===== src/rtl/bp_pkg.sv =====
// Shared types and saturating-counter helpers for the branch predictor.
package bp_pkg;

  typedef enum logic {
    BP_IDLE  = 1'b0,
    BP_CLEAR = 1'b1
  } bp_state_t;

  // Widest direction counter the helpers below support.
  localparam int unsigned CTR_MAX_BITS = 8;

  typedef logic [CTR_MAX_BITS-1:0] ctr_t;

  // Saturating step toward taken/not-taken, clamped to [0, ctrMax].
  function automatic ctr_t ctr_next(input ctr_t ctr, input logic taken, input ctr_t ctrMax);
    ctr_t r;
    r = ctr;
    if (taken) begin
      if (ctr != ctrMax) r = ctr + ctr_t'(1);
    end else begin
      if (ctr != '0) r = ctr - ctr_t'(1);
    end
    return r;
  endfunction

  // Weakly-taken init: MSB set, all lower bits clear.
  function automatic ctr_t ctr_weak_taken(input int unsigned bits);
    return ctr_t'(1) << (bits - 1);
  endfunction

endpackage


===== src/rtl/bp_clear_fsm.sv =====
// Table-clear sequencer: walks every entry once, one per cycle, while busy.
module bp_clear_fsm
  import bp_pkg::*;
#(
  parameter int unsigned ENTRIES = 16
) (
  input  logic                        clk,
  input  logic                        rst,
  input  logic                        Clear_i,
  output logic                        Busy_o,
  output logic [$clog2(ENTRIES)-1:0]  clearIdx_o,
  output logic                        clearWe_c
);

  localparam int unsigned IDX_BITS = $clog2(ENTRIES);
  localparam logic [IDX_BITS-1:0] LAST_IDX = IDX_BITS'(ENTRIES - 1);

  bp_state_t           state;
  bp_state_t           stateNext;
  logic [IDX_BITS-1:0] ptr;
  logic [IDX_BITS-1:0] ptrNext;
  logic                busyQ;

  // State, pointer and registered busy flag.
  always_ff @(posedge clk or negedge rst) begin
    if (!rst) begin
      state <= BP_IDLE;
      ptr   <= '0;
      busyQ <= 1'b0;
    end else begin
      state <= stateNext;
      ptr   <= ptrNext;
      busyQ <= (stateNext == BP_CLEAR);
    end
  end

  // Next state: a clear pulse in IDLE starts a sweep that ends after the last entry.
  always_comb begin
    stateNext = state;
    ptrNext   = ptr;
    clearWe_c = 1'b0;
    case (state)
      BP_IDLE: begin
        if (Clear_i) begin
          stateNext = BP_CLEAR;
          ptrNext   = '0;
        end
      end
      BP_CLEAR: begin
        clearWe_c = 1'b1;
        ptrNext   = ptr + IDX_BITS'(1);
        if (ptr == LAST_IDX) stateNext = BP_IDLE;
      end
    endcase
  end

  assign Busy_o     = busyQ;
  assign clearIdx_o = ptr;

endmodule


===== src/rtl/branch_predictor.sv =====
// Direct-mapped BTB with saturating direction counters for fetch-time prediction.
// Optional performance counters are enabled with BRANCH_PREDICTOR_PERF_EN.
module branch_predictor
  import bp_pkg::*;
#(
  parameter int unsigned DATA_WIDTH = 32,
  parameter int unsigned ENTRIES    = 16,
  parameter int unsigned TAG_BITS   = 8,
  parameter int unsigned CTR_BITS   = 2
) (
  input  logic                  clk,
  input  logic                  rst,
  input  logic [DATA_WIDTH-1:0] PCF_i,
  output logic                  PredTakenF_o,
  output logic [DATA_WIDTH-1:0] PredTargetF_o,
  input  logic                  UpdateEn_i,
  input  logic [DATA_WIDTH-1:0] UpdatePC_i,
  input  logic                  UpdateTaken_i,
  input  logic                  UpdateJump_i,
  input  logic [DATA_WIDTH-1:0] UpdateTarget_i,
  input  logic                  Clear_i,
  output logic                  Busy_o
`ifdef BRANCH_PREDICTOR_PERF_EN
  ,
  output logic [31:0]           PerfLookups_o,
  output logic [31:0]           PerfHits_o,
  output logic [31:0]           PerfMispredicts_o
`endif
);

  localparam int unsigned IDX_BITS = $clog2(ENTRIES);
  localparam logic [CTR_BITS-1:0] CTR_MAX  = '1;
  localparam logic [CTR_BITS-1:0] CTR_WEAK = CTR_BITS'(ctr_weak_taken(CTR_BITS));

  logic [ENTRIES-1:0]                 validQ;
  logic [ENTRIES-1:0][CTR_BITS-1:0]   ctrQ;
  logic [ENTRIES-1:0][TAG_BITS-1:0]   tagQ;
  logic [ENTRIES-1:0][DATA_WIDTH-1:0] targetQ;

  logic [IDX_BITS-1:0] clearIdx;
  logic                clearWe;

  logic [IDX_BITS-1:0] lkIdx;
  logic [TAG_BITS-1:0] lkTag;
  logic                lkHit;

  logic [IDX_BITS-1:0] upIdx;
  logic [TAG_BITS-1:0] upTag;
  logic                upHit;
  logic                upAct;
  logic                upAlloc;
  logic                upCtrWe;
  logic                upTgtWe;
  logic [CTR_BITS-1:0] upCtrVal;

  // Address bits outside the index/tag fields are intentionally ignored.
  logic unusedPcBits;
  assign unusedPcBits = ^{PCF_i, UpdatePC_i};

  bp_clear_fsm #(
    .ENTRIES (ENTRIES)
  ) uClearFsm (
    .clk        (clk),
    .rst        (rst),
    .Clear_i    (Clear_i),
    .Busy_o     (Busy_o),
    .clearIdx_o (clearIdx),
    .clearWe_c  (clearWe)
  );

  // Fetch lookup reads pre-update contents; masked while the table is being cleared.
  assign lkIdx         = PCF_i[IDX_BITS+1:2];
  assign lkTag         = PCF_i[IDX_BITS+2 +: TAG_BITS];
  assign lkHit         = validQ[lkIdx] && (tagQ[lkIdx] == lkTag);
  assign PredTakenF_o  = lkHit && ctrQ[lkIdx][CTR_BITS-1] && !Busy_o;
  assign PredTargetF_o = PredTakenF_o ? targetQ[lkIdx] : '0;

  assign upIdx = UpdatePC_i[IDX_BITS+1:2];
  assign upTag = UpdatePC_i[IDX_BITS+2 +: TAG_BITS];
  assign upHit = validQ[upIdx] && (tagQ[upIdx] == upTag);
  assign upAct = UpdateEn_i && !Busy_o;

  // Resolve the write for this cycle's Execute outcome; not-taken misses never allocate.
  always_comb begin
    upAlloc  = 1'b0;
    upCtrWe  = 1'b0;
    upTgtWe  = 1'b0;
    upCtrVal = ctrQ[upIdx];
    if (upAct) begin
      if (upHit) begin
        upCtrWe = 1'b1;
        upTgtWe = UpdateJump_i || UpdateTaken_i;
        if (UpdateJump_i) upCtrVal = CTR_MAX;
        else upCtrVal = CTR_BITS'(ctr_next(ctr_t'(ctrQ[upIdx]), UpdateTaken_i, ctr_t'(CTR_MAX)));
      end else if (UpdateTaken_i || UpdateJump_i) begin
        upAlloc  = 1'b1;
        upCtrWe  = 1'b1;
        upTgtWe  = 1'b1;
        upCtrVal = UpdateJump_i ? CTR_MAX : CTR_WEAK;
      end
    end
  end

  // Valid bits and counters: async reset, swept by the clear sequencer, else updated.
  always_ff @(posedge clk or negedge rst) begin
    if (!rst) begin
      validQ <= '0;
      ctrQ   <= '0;
    end else if (clearWe) begin
      validQ[clearIdx] <= 1'b0;
      ctrQ[clearIdx]   <= '0;
    end else begin
      if (upAlloc) validQ[upIdx] <= 1'b1;
      if (upCtrWe) ctrQ[upIdx]   <= upCtrVal;
    end
  end

  // Tag and target storage carries no reset; qualified by the valid bit.
  always_ff @(posedge clk) begin
    if (upTgtWe) targetQ[upIdx] <= UpdateTarget_i;
    if (upAlloc) tagQ[upIdx]    <= upTag;
  end

`ifdef BRANCH_PREDICTOR_PERF_EN
  logic [31:0] perfLookupsQ;
  logic [31:0] perfHitsQ;
  logic [31:0] perfMispredQ;

  // Event counters; a miss counts as a not-taken prediction.
  always_ff @(posedge clk or negedge rst) begin
    if (!rst) begin
      perfLookupsQ <= '0;
      perfHitsQ    <= '0;
      perfMispredQ <= '0;
    end else begin
      if (!Busy_o) perfLookupsQ <= perfLookupsQ + 32'd1;
      if (!Busy_o && lkHit) perfHitsQ <= perfHitsQ + 32'd1;
      if (upAct && ((upHit && ctrQ[upIdx][CTR_BITS-1]) != UpdateTaken_i))
        perfMispredQ <= perfMispredQ + 32'd1;
    end
  end

  assign PerfLookups_o     = perfLookupsQ;
  assign PerfHits_o        = perfHitsQ;
  assign PerfMispredicts_o = perfMispredQ;
`endif

endmodule


===== config.mk =====
export PLATFORM = ihp-sg13g2
export DESIGN_NAME = branch_predictor
export DESIGN_NICKNAME = d
export VERILOG_FILES = /design/src/rtl/bp_pkg.sv /design/src/rtl/bp_clear_fsm.sv /design/src/rtl/branch_predictor.sv
export SDC_FILE = /design/constraint.sdc
export NUM_CORES = 1
export LEC_CHECK = 0
export ABC_CLOCK_PERIOD_IN_PS = 2500
export BUFFER_PORTS_ARGS = -buffer_cell sg13g2_buf_2
export CORE_MARGIN = 20
export CORE_UTILIZATION = 55
export CTS_CLUSTER_DIAMETER = 80
export DETAILED_ROUTE_END_ITERATION = 12
export PLACE_DENSITY = 0.75
export SETUP_SLACK_MARGIN = 0.15
export SYNTH_ARGS = -nofsm -noshare
export SYNTH_HDL_FRONTEND = slang
export SYNTH_HIERARCHICAL = 1
export SYNTH_SLANG_ARGS = --single-unit

===== constraint.sdc =====
create_clock -name clk -period 2.5 [get_ports clk]
set_input_delay 0.5 -clock clk [delete_from_list [all_inputs] [get_ports clk]]
set_output_delay 0.5 -clock clk [all_outputs]
set_load 0.005 [all_outputs]

==> Word-level counts from Yosys, hierarchy flattened <==
Cells that the tools add are included.
{ "word_totals": {"reg_bits": 693, "input_bits": 102, "out_inout_bits": 34} }
{ "op_classes": {"addsub": 3, "order_cmp": 5, "eq_ne": 5, "n_mux": 55, "bitwise_logic": 6, "n_reduce_logical": 12} }
{ "op_table": {"columns": ["operator", "n"], "rows": [
  ["$bwmux W512", 1],
  ["$mux W32", 5],
  ["$bmux W32 S4", 1],
  ["$bwmux W128", 1],
  ["$demux W32 S4", 1],
  ["$bmux W8 S4", 2],
  ["$and A32 B32 Y32", 1],
  ["$bwmux W32", 1],
  ["$demux W8 S4", 1],
  ["$mux W16", 2],
  ["$not A32 Y32", 1],
  ["$mux W8", 3],
  ["$mux W2", 11],
  ["$and A16 B16 Y16", 1],
  ["$bmux W2 S4", 2],
  ["$demux W2 S4", 2],
  ["$eq A8 B8 Y1", 2],
  ["$not A16 Y16", 1],
  ["$or A16 B16 Y16", 1],
  ["$lt A4 B5 Y1 const B", 3],
  ["$mux W1", 15],
  ["$bmux W1 S4", 2],
  ["$demux W1 S4", 2],
  ["$ge A4 B1 Y1 const B", 2],
  ["13 further kinds", 22]
]} }

==> Logic depth before layout (Yosys ltp) <==
Gate-level depths: netlist of run 1.
{ "depth": {"ltp_word": 11, "mapped_depth": 15, "depth_no_buf": 8} }

==> Cells and area by module <==
The synthesis of run 1 kept the hierarchy.
{ "modules_own_cells": {"columns": ["module", "n_inst", "cells_each", "area_each_um2", "seq_area_each_um2"], "rows": [
  ["branch_predictor", 1, 2188, 61881.9, 33704.3],
  ["bp_clear_fsm", 1, 25, 420.9, 244.9]
]} }

==> Worst setup path before layout of run 1 <==
OpenSTA, ideal clock, no wires.
{ "synth_timing": {"path_kind": "in2out", "from": "input PCF_i[4]", "to": "output PredTargetF_o[11]", "arrival_ns": 1.864, "slack_ns": 0.136, "cell_stages": 9, "n_path_buf": 6, "cell_sequence": "buf_8 > buf_4 > buf_4 > buf_8 > buf_4 > buf_2 > mux4_1 > mux4_1 > nor2b_1"} }
{ "synth_via": {"elab_chain_len": 7, "elab_cells_between_ends": 13, "classes_between": "eq/ne: 1; mux: 9; reduce/logical: 3"} }
{ "synth_rtl": {"columns": ["element", "line", "rtl"], "rows": [
  ["start: declaration", "branch_predictor.sv:13", "input logic [DATA_WIDTH-1:0] PCF_i,"],
  ["$bmux W8 S4", "branch_predictor.sv:74", "assign lkHit = validQ[lkIdx] && (tagQ[lkIdx] == lkTag);"],
  ["$mux W8 (not written as such)", "branch_predictor.sv:74", null],
  ["$eq A8 B8 Y1", "branch_predictor.sv:74", null],
  ["$logic_and A1 B1 Y1", "branch_predictor.sv:74", null],
  ["$logic_and A1 B1 Y1 (2 in series)", "branch_predictor.sv:75", "assign PredTakenF_o = lkHit && ctrQ[lkIdx][CTR_BITS-1] && !Busy_o;"],
  ["$mux W32 *", "branch_predictor.sv:76", "assign PredTargetF_o = PredTakenF_o ? targetQ[lkIdx] : '0;"],
  ["end: declaration", "branch_predictor.sv:15", "output logic [DATA_WIDTH-1:0] PredTargetF_o,"]
]} }
Every way passes the cells marked *; elsewhere a longest branch is shown, timed or not. The select of a mux whose other input is x is not followed.

==> Worst setup path after layout of run 1 <==
{ "layout_timing": {"from": "input PCF_i[4]", "to": "output PredTargetF_o[1]"} }
Same word-level chain as after synthesis.

==> results.sh, run 1 <==
export IMPL_cp_startpoint="PCF_i[4]"
export IMPL_drive_gt1_share_pct=14.2
export IMPL_synth_area_um2=62300
export IMPL_cpLargestDelayFamily="buffers and inverters"
export IMPL_synth_top_area_cell="dfrbpq_1"
export IMPL_core_area_um2=112000
export IMPL_dr_total_vias=20300
export IMPL_dpl_hpwl_mm=86.3
export IMPL_cts_sinks=693
export IMPL_critPathCaptureType="primary output"
export IMPL_status="complete, but fails checks"
export IMPL_tightest_slew_ns=0.462
export IMPL_metal2_length_mm=65.6
export IMPL_antenna_found_initial=0
export IMPL_row_count=88
export IMPL_crit_chain="buf_16 -> buf_16 -> mux4_1 -> mux4_1 -> xnor2_1 -> nand4_1 -> nor4_1 -> buf_2 -> nand4_1 -> buf_8 -> buf_16 -> buf_8 -> nor2b_1 -> buf_2"
export IMPL_power_leakage_nw=2910
export IMPL_initialDrtViolationCount=1033
export IMPL_boundaryPins=136
export IMPL_r2r_setup_slack_ns=0.49
export IMPL_clk_latency_ns=0.36
export IMPL_synth_top_cell_area_share_pct=54.5
export IMPL_hold_violations=0
export IMPL_wl_mm=118
export IMPL_synthTopCellsByArea="dfrbpq_1 (54%), mux2_1 (20%), mux4_1 (15%)"
export IMPL_p_per_area_nw_per_um2=441
export IMPL_hold_path_class="reg -> reg"
export IMPL_maxCapViolations=0
export IMPL_finalSetupViolCount=33
export IMPL_timing_fmax_mhz=349
export IMPL_numCtsBuffers=105
export IMPL_ff2ff_path_depth=11
export IMPL_synthCells=2213
export IMPL_max_vdd_ir_drop_mv=7.25
export IMPL_gp_congestion=0.480
export IMPL_grt_pass1_wl_mm=177
export IMPL_wl_per_cell_um=37.1
export IMPL_grt_max_degree=17
export IMPL_grt_usage_pct=10.7
export IMPL_clk_path_buf_depth=3
export IMPL_total_power_mw=32.9
export IMPL_num_nets_final=3274
export IMPL_worstPathArrival_ns=2.36
export IMPL_r2r_end="ctrQ[0]$_DFFE_PN0P_"
export IMPL_multiInputGateArea_um2=25200
export IMPL_slew_headroom_pct=81.6
export IMPL_grt_ovfl_total=0
export IMPL_port_buffers=95
export IMPL_htreeDepth=4
export IMPL_slowest_stage="mux4_1"
export IMPL_yosysSeqAreaShare_pct=54.5
export IMPL_drc_errors=0
export IMPL_fanout_violations=1
export IMPL_synth_seq_cells=693
export IMPL_cpPeakStageDelay_ns=0.22
export IMPL_crit_required_ns=2.00
export IMPL_min_period_ns=2.86
export IMPL_dp_worst_setup_slack_ns=-0.594
export IMPL_clk_pin_slew_ns=0.02
export IMPL_antenna_cells=0
export IMPL_grt_pass1_vias=22200
export IMPL_start_util_pct=55.7
export IMPL_fin_crit_sh_pct=115
export IMPL_seqCellArea_um2=33900
export IMPL_firstDrtPassIters=5
export IMPL_cp_endpoint="PredTargetF_o[1]"
export IMPL_setup_tns_final_ns=-9.92
export IMPL_hold_depth=2
export IMPL_violations="fanout limit, setup timing"
export IMPL_yosysWarnings=4
export IMPL_postRouteAntennaNets=0
export IMPL_metal4_length_mm=2.08
export IMPL_die_h_um=377
export IMPL_tap_cells=0
export IMPL_cts_tree="built"
export IMPL_skew_ns=0.0198
export IMPL_die_w_um=377
export IMPL_crit_type="in -> out"
export IMPL_avgSynthCellArea_um2=28.2
export IMPL_critPathBufInv=7
export IMPL_drv_slew=0
export IMPL_startpoint_type="primary input"
export IMPL_rsz0062_at_grt="true"
export IMPL_dr_wl_metal3_mm=50.6
export IMPL_ys_types=36
export IMPL_rr_startpoint="tagQ[57]$_DFFE_PP_"
export IMPL_setup_ws_ns=-0.363
export IMPL_clockRootBuffer="buf_16"
export IMPL_fillCellCount=4702
export IMPL_critPathMaxFanout=7
export IMPL_viasPerCell=6.37
export IMPL_dieArea_um2=142000
export IMPL_syn_to_final_growth_pct=19.5
export IMPL_path_common_cell="buf_16"
export IMPL_cp_depth=14
export IMPL_final_util_pct=66.6
cell families (layout without fill, tap and decap cells):
| family | Yosys count | count (layout) | synth area share, % |
|---|---|---|---|
| AO/OA/AOI/OAI | 49 | 49 | 0.766 |
| AND/OR/NAND/NOR | 227 | 227 | 3.52 |
| buffers and inverters | 271 | 602 | 5.24 |
| other | 1 | 640 | 0.0116 |
| multiplexers | 950 | 950 | 35.5 |
| flip-flops | 693 | 693 | 54.5 |
| XOR/XNOR | 22 | 22 | 0.513 |
per-layer routing:
layer	global-route usage, %	vias to the layer above	part of all wire, %
Metal3	16.7	260	43
Metal5	0	-	0
Metal1	-	10200	-
Metal4	0.133	0	1.8
Metal2	27.1	9759	55
placed cells by master, fill, tap and decap left out, types with 19 or more instances in the layout:
| cell | n |
|---|---|
| buf_1 | 206 |
| buf_16 | 131 |
| buf_2 | 168 |
| buf_4 | 39 |
| buf_8 | 48 |
| dfrbpq_1 | 693 |
| mux2_1 | 703 |
| mux4_1 | 243 |
| nand2_1 | 19 |
| nand2b_1 | 21 |
| nand3_1 | 24 |
| nor2_1 | 25 |
| nor2b_1 | 53 |
| nor2b_2 | 22 |
| o21ai_1 | 38 |
| tiehi | 640 |
cell usage after synthesis:
cell type	number
mux2_1	703
dfrbpq_1	693
mux4_1	243
buf_1	126
buf_2	73
nor2b_1	73
o21ai_1	38
buf_8	26
buf_4	25
nor2_1	25
nand3_1	24
nand2b_1	21
nand2_1	19
xnor2_1	18
nor3_2	16
buf_16	15
nand2b_2	9
nand2_2	8
nor3_1	8
inv_1	6
nand4_1	6
and2_1	5
or2_1	5
mux2_2	4
xor2_1	4
a21oi_1	3
a21oi_2	3
nor4_1	3
a21o_1	2
a22oi_1	2
nor2b_2	2
a221oi_1	1
and2_2	1
nand3b_1	1
nor2_2	1
tiehi	1
tightest hold or removal path, delay by kind of cell (launching register included):
| family | cells | cell delay [ns] |
|---|---|---|
| AOI/OAI and AO/OA | 2 | 0.09 |
| DFF | 1 | 0.19 |
registers in the layout, indices dropped and copies added (netlist names):
name                  flops
ctrQ                     32
tagQ                    128
targetQ                 512
uClearFsm/Busy_o          1
uClearFsm/clearIdx_o      4
validQ                   16
power breakdown:
part,switching (mW),internal [mW]
clock network,3.34,6.59
registers,0.951,18.3
logic,1.27,2.39
worst min-delay path by stage:
stage | from | end
global route | UpdateTarget_i[1] | targetQ[449]$_DFFE_PP_
finish | validQ[11]$_DFFE_PN0P_ | validQ[11]$_DFFE_PN0P_
global placement | validQ[12]$_DFFE_PN0P_ | validQ[12]$_DFFE_PN0P_
CTS | UpdateTarget_i[25] | targetQ[89]$_DFFE_PP_
floorplan | validQ[6]$_DFFE_PN0P_ | validQ[6]$_DFFE_PN0P_
detailed placement | validQ[11]$_DFFE_PN0P_ | validQ[11]$_DFFE_PN0P_
cell type report:
class	instances	share of cell area, %
inverter	6	0.0463
clock buffer	114	6.91
sequential	693	45.6
clock inverter	4	0.0390
multi-input combinational	1248	33.8
tie	640	6.24
timing repair buffer	478	7.40
stage by stage:
step           area, um^2  instances  hold WS [ns]
6_report            74500       3183         0.306
5_1_grt             74500       3183         0.249
4_1_cts             74200       3181         0.296
3_5_place_dp        68700       3054         0.300
2_1_floorplan       66900       2852         0.278
3_3_place_gp        68700       3054         0.295
timing repair:
item | in CTS | in global routing
pin swaps | 5 | 2
gates resized for setup | 40 | 37
hold buffers | 0 | 0
endpoints found under the setup margin | 33 | 49
setup buffers | 9 | 2
cloned | 0 | 0
Note: power is estimated with default switching activity, not from simulation.
==> inputs of run 2 (changes only) <==
--- a/config.mk
+++ b/config.mk
@@ -5,6 +5,7 @@
 export SDC_FILE = /design/constraint.sdc
 export NUM_CORES = 1
 export LEC_CHECK = 0
+export ABC_AREA = 1
 export ABC_CLOCK_PERIOD_IN_PS = 2500
 export BUFFER_PORTS_ARGS = -buffer_cell sg13g2_buf_2
 export CORE_MARGIN = 20
==> results.sh, run 2 <==
export IMPL_boundaryPins=136
export IMPL_synth_top_cell_area_share_pct=51.7
export IMPL_timing_fmax_mhz=370
export IMPL_antenna_found_initial=0
export IMPL_cts_tree="built"
export IMPL_drc_errors=0
export IMPL_synth_most_common_cell="dfrbpq_1"
export IMPL_dr_wl_metal3_mm=62.9
export IMPL_gp_congestion=0.502
export IMPL_row_count=90
export IMPL_status="complete, but fails checks"
export IMPL_grt_usage_pct=12.2
export IMPL_drv_slew=0
export IMPL_clk_latency_ns=0.35
export IMPL_htreeDepth=4
export IMPL_synth_area_um2=65600
export IMPL_postRouteAntennaNets=0
export IMPL_metal4_length_mm=6.60
export IMPL_rr_startpoint="uClearFsm/Busy_o$_DFF_PN0_"
export IMPL_worstPathArrival_ns=2.20
export IMPL_cp_startpoint="PCF_i[4]"
export IMPL_synth_seq_cells=693
export IMPL_die_h_um=385
export IMPL_top_regs="targetQ: 512 flops, tagQ: 128 flops, ctrQ: 32 flops"
export IMPL_dieArea_um2=149000
export IMPL_grt_pass1_vias=31600
export IMPL_critPathMaxFanout=7
export IMPL_grt_max_degree=17
export IMPL_synth_top_area_cell="dfrbpq_1"
export IMPL_drive_gt1_share_pct=11.0
export IMPL_maxCapViolations=0
export IMPL_numCtsBuffers=105
export IMPL_yosysSeqAreaShare_pct=51.7
export IMPL_r2r_end="targetQ[371]$_DFFE_PP_"
export IMPL_synth_commonest_cells="dfrbpq_1 (693), o21ai_1 (599), a21oi_1 (551)"
export IMPL_p_per_area_nw_per_um2=461
export IMPL_wl_mm=143
export IMPL_violations="fanout limit, setup timing"
export IMPL_metal2_length_mm=73.2
export IMPL_clockRootBuffer="buf_16"
export IMPL_crit_type="in -> out"
export IMPL_setup_ws_ns=-0.202
export IMPL_clk_path_buf_depth=3
export IMPL_antenna_cells=0
export IMPL_viasPerCell=5.88
export IMPL_start_util_pct=55.9
export IMPL_startpoint_type="primary input"
export IMPL_ff2ff_path_depth=10
export IMPL_fin_crit_sh_pct=108
export IMPL_hold_violations=0
export IMPL_total_power_mw=36.7
export IMPL_synthCells=4390
export IMPL_synthTopCellsByArea="dfrbpq_1 (52%), o21ai_1 (8.3%), a21oi_1 (7.6%)"
export IMPL_fanout_violations=1
export IMPL_final_util_pct=67.7
export IMPL_dpl_hpwl_mm=109
export IMPL_firstDrtPassIters=5
export IMPL_rsz0062_at_grt="true"
export IMPL_core_area_um2=117000
export IMPL_cts_sinks=693
export IMPL_synth_ff_type="dfrbpq_1"
export IMPL_power_leakage_nw=2890
export IMPL_avgSynthCellArea_um2=15.0
export IMPL_clk_pin_slew_ns=0.02
export IMPL_die_w_um=385
export IMPL_skew_ns=0.00913
export IMPL_ys_types=34
export IMPL_hold_path_class="reg -> reg"
export IMPL_finalSetupViolCount=33
export IMPL_initialDrtViolationCount=2030
export IMPL_critPathCaptureType="primary output"
export IMPL_tightest_slew_ns=0.348
export IMPL_r2r_setup_slack_ns=0.47
export IMPL_crit_required_ns=2.00
export IMPL_port_buffers=95
export IMPL_grt_ovfl_total=0
export IMPL_cp_endpoint="PredTargetF_o[12]"
export IMPL_dr_total_vias=32300
export IMPL_syn_to_final_growth_pct=21.1
export IMPL_yosysWarnings=4
export IMPL_grt_pass1_wl_mm=218
export IMPL_layout_common_cells="dfrbpq_1 (693), tiehi (640), o21ai_1 (599)"
export IMPL_wl_per_cell_um=25.9
export IMPL_min_period_ns=2.70
export IMPL_largest_reg_flops=512
export IMPL_num_nets_final=5593
export IMPL_max_vdd_ir_drop_mv=11.0
export IMPL_mostFrequentLayoutCell="dfrbpq_1"
export IMPL_regMostFlops="targetQ"
export IMPL_slew_headroom_pct=86.1
export IMPL_tap_cells=0
## run 2: worst min-delay path by stage
stage	startpoint	end	slack, ns	depth (start not counted)
floorplan	targetQ[448]$_DFFE_PP_	targetQ[448]$_DFFE_PP_	0.27	2
global placement	targetQ[459]$_DFFE_PP_	targetQ[459]$_DFFE_PP_	0.27	2
detailed placement	targetQ[448]$_DFFE_PP_	targetQ[448]$_DFFE_PP_	0.28	2
CTS	UpdateTarget_i[9]	targetQ[105]$_DFFE_PP_	0.27	3
global route	UpdateTarget_i[25]	targetQ[121]$_DFFE_PP_	0.27	3
finish	targetQ[454]$_DFFE_PP_	targetQ[454]$_DFFE_PP_	0.29	2
## run 2: critical path: stages
cell      delay [ns]
buf_16          0.06
inv_8           0.03
buf_16          0.07
buf_8           0.07
buf_1           0.07
nand2b_1        0.05
nand3_1         0.07
nand3_1         0.07
nand3_1         0.12
nand2_2         0.07
nor2_2          0.05
nor4_2          0.09
buf_2           0.12
nand4_1         0.19
buf_8           0.17
buf_1           0.10
nor3_2          0.10
buf_2           0.11
buf_2           0.08
## run 2: final cells by class
| class | instances | area (um^2) |
|---|---|---|
| Sequential cell | 693 | 33900 |
| Fill cell | 5604 | 37900 |
| Clock buffer | 115 | 5190 |
| Multi-Input combinational cell | 2977 | 26100 |
| Clock inverter | 2 | 10.9 |
| Timing Repair Buffer | 750 | 7740 |
| Tie cell | 640 | 4640 |
| Inverter | 324 | 1890 |
## run 2: metrics by stage
step / area [um^2] / setup WS (ns) / setup TNS (ns) / instances / hold WS (ns)
after CTS: 79300 / -0.154 / -3.59 / 5494 / 0.266
after floorplan: 70300 / 0.236 / 0 / 5029 / 0.266
final: 79500 / -0.202 / -5.47 / 5501 / 0.286
after detailed placement: 73500 / -0.374 / -12.79 / 5371 / 0.280
after global routing: 79500 / -0.325 / -9.23 / 5501 / 0.274
after global placement: 73500 / -0.339 / -10.05 / 5371 / 0.275
## run 2: cells by family after synthesis
logic type / synth area share (%)
AND/OR/NAND/NOR: 22.1
other: 0.0111
buffers and inverters: 8.94
multiplexers: 0.608
AO/OA/AOI/OAI: 16.6
XOR/XNOR: 0.0221
flip-flops: 51.7
## run 2: timing repair
action / 4_1_cts / 5_1_grt
setup buffers: 6 / 7
hold buffers: 0 / 0
setup endpoints to repair: 33 / 58
resized for setup: 76 / 15
pin swaps: 24 / 15
endpoints found under the hold margin: 0 / 0
## run 2: routing by layer
| layer | track usage [%] | up-vias | share of wire, % |
|---|---|---|---|
| Metal1 | - | 16600 | - |
| Metal2 | 30.1 | 14700 | 51 |
| Metal3 | 19.7 | 1016 | 44 |
| Metal4 | 0.277 | 12 | 4.6 |
| Metal5 | 0 | - | 0.049 |
## run 2: where the power goes
part / switching, mW / internal (mW)
clock network: 3.35 / 6.64
logic: 2.87 / 2.28
registers: 1.33 / 20.2
total: 7.55 / 29.1
==> inputs of run 3 (changes only) <==
--- a/config.mk
+++ b/config.mk
@@ -6,13 +6,13 @@
 export NUM_CORES = 1
 export LEC_CHECK = 0
 export ABC_AREA = 1
-export ABC_CLOCK_PERIOD_IN_PS = 2500
 export BUFFER_PORTS_ARGS = -buffer_cell sg13g2_buf_2
 export CORE_MARGIN = 20
 export CORE_UTILIZATION = 55
 export CTS_CLUSTER_DIAMETER = 80
 export DETAILED_ROUTE_END_ITERATION = 12
 export PLACE_DENSITY = 0.75
+export REMOVE_ABC_BUFFERS = 1
 export SETUP_SLACK_MARGIN = 0.15
 export SYNTH_ARGS = -nofsm -noshare
 export SYNTH_HDL_FRONTEND = slang
==> results.sh, run 3 (same netlist as run 2, synthesis figures left out) <==
export IMPL_status="complete, but fails checks"
export IMPL_violations="fanout limit, setup timing"
export IMPL_cpPeakStageDelay_ns=0.24
export IMPL_critPathCaptureType="primary output"
export IMPL_timing_fmax_mhz=347
export IMPL_htreeDepth=4
export IMPL_drive_gt1_share_pct=11.5
export IMPL_grt_max_degree=17
export IMPL_fillCellCount=5644
export IMPL_hold_start="targetQ[470]$_DFFE_PP_"
export IMPL_dp_worst_setup_slack_ns=-0.715
export IMPL_crit_type="in -> out"
export IMPL_final_cell_area_um2=79900
export IMPL_die_w_um=385
export IMPL_min_period_ns=2.88
export IMPL_clk_latency_ns=0.35
export IMPL_seqCellArea_um2=33900
export IMPL_finalSetupViolCount=33
export IMPL_firstDrtPassIters=5
export IMPL_clk_path_buf_depth=3
export IMPL_start_util_pct=55.9
export IMPL_viasPerCell=5.91
export IMPL_clk_pin_slew_ns=0.02
export IMPL_drc_errors=0
export IMPL_multiInputGateArea_um2=26100
export IMPL_power_leakage_nw=2860
export IMPL_core_area_um2=117000
export IMPL_crit_required_ns=2.00
export IMPL_slowest_stage="nand4_1"
export IMPL_holdWs_ns=0.285
export IMPL_fanout_violations=1
export IMPL_cts_tree="built"
export IMPL_gp_congestion=0.488
export IMPL_regMostFlops="targetQ"
export IMPL_dpl_hpwl_mm=110
export IMPL_cts_sinks=693
export IMPL_rsz0062_at_grt="true"
export IMPL_num_nets_final=5608
export IMPL_top_regs="targetQ: 512 flops, tagQ: 128 flops, ctrQ: 32 flops"
export IMPL_fin_crit_sh_pct=115
export IMPL_die_h_um=385
export IMPL_tap_cells=0
export IMPL_syn_to_final_growth_pct=21.8
export IMPL_worstPathArrival_ns=2.38
export IMPL_row_count=90
export IMPL_crit_chain="buf_2 -> inv_2 -> buf_8 -> buf_2 -> a21oi_1 -> o21ai_1 -> nand3_1 -> a21oi_2 -> a21o_1 -> o21ai_1 -> nor2_1 -> nand4_1 -> buf_4 -> buf_16 -> nor3_2 -> buf_2 -> buf_8"
export IMPL_antenna_cells=0
export IMPL_grt_pass1_wl_mm=221
export IMPL_antenna_found_initial=1
export IMPL_hold_path_class="reg -> reg"
export IMPL_drv_slew=0
export IMPL_startpoint_type="primary input"
export IMPL_dr_total_vias=32600
export IMPL_wl_mm=145
export IMPL_skew_ns=0.00956
export IMPL_placed_area_um2=73800
export IMPL_tightest_slew_ns=0.426
export IMPL_grt_ovfl_total=0
export IMPL_path_common_cell="buf_2"
export IMPL_maxCapViolations=0
export IMPL_port_buffers=95
export IMPL_initialDrtViolationCount=2087
export IMPL_p_per_area_nw_per_um2=459
export IMPL_boundaryPins=136
export IMPL_clockRootBuffer="buf_16"
export IMPL_setup_tns_final_ns=-9.91
export IMPL_placed_cells=5385
export IMPL_rr_startpoint="uClearFsm/Busy_o$_DFF_PN0_"
export IMPL_numCtsBuffers=105
export IMPL_hold_violations=0
export IMPL_postRouteAntennaNets=0
export IMPL_total_power_mw=36.7
export IMPL_slew_headroom_pct=83.0
export IMPL_mostFrequentLayoutCell="dfrbpq_1"
export IMPL_max_vdd_ir_drop_mv=6.73
export IMPL_largest_reg_flops=512
export IMPL_grt_usage_pct=12.5
export IMPL_holdBufCountCts=0
export IMPL_setup_ws_ns=-0.380
export IMPL_final_cells=5516
export IMPL_layout_common_cells="dfrbpq_1 (693), tiehi (640), o21ai_1 (599)"
export IMPL_grt_pass1_vias=31700
export IMPL_wl_per_cell_um=26.3
export IMPL_dieArea_um2=149000
export IMPL_critPathMaxFanout=8
export IMPL_cp_startpoint="PCF_i[2]"
export IMPL_final_util_pct=68.1
run 3: changes by cell type in the layout (fill, tap and decap cells not counted), sizes merged:
cell  change
buf      +15
run 3: cell type report:
cell class	count	area share [%]
sequential	693	42.5
multi-input combinational	2977	32.7
timing repair buffer	765	10.2
clock buffer	115	6.47
tie	640	5.81
inverter	324	2.35
clock inverter	2	0.0204
run 3: critical path: cells and delay by family:
kind / cells / cell delay, ns
buffers and inverters: 8 / 0.84
and+or+nand+nor: 4 / 0.60
AOI/OAI and AO/OA: 5 / 0.44
run 3: path summary, 6_finish.rpt:
| kind | endpoint | slack [ns] | depth (start not counted) |
|---|---|---|---|
| min | targetQ[470]$_DFFE_PP_ | 0.29 | 2 |
| min reg2reg | targetQ[470]$_DFFE_PP_ | 0.29 | 2 |
| max reg2reg | targetQ[218]$_DFFE_PP_ | 0.39 | 11 |
| max | PredTargetF_o[31] | -0.38 | 17 |
| min in group asynchronous | uClearFsm/clearIdx_o[3]$_DFFE_PN0P_ | 0.40 | 1 |
| max in group asynchronous | validQ[0]$_DFFE_PN0P_ | 1.58 | 3 |
run 3: report_power, final:
group / internal [mW] / switching [mW]
sequential: 20.2 / 1.35
combinational: 2.30 / 2.88
clock: 6.62 / 3.36
run 3: what timing repair did:
item | CTS | global route
pin swaps | 38 | 20
setup endpoints to repair | 33 | 77
resized for setup | 70 | 28
cloned | 0 | 0
setup buffers | 5 | 9
run 3: metal layers:
layer   part of all wire, %  track usage [%]  vias to the layer above  wire length [um]
Metal1                    -                -                    16600                 -
Metal3                   44             19.9                     1118             64300
Metal5                0.049                0                        -                71
Metal4                  5.0            0.277                        8              7250
Metal2                   51             30.7                    14900             73300
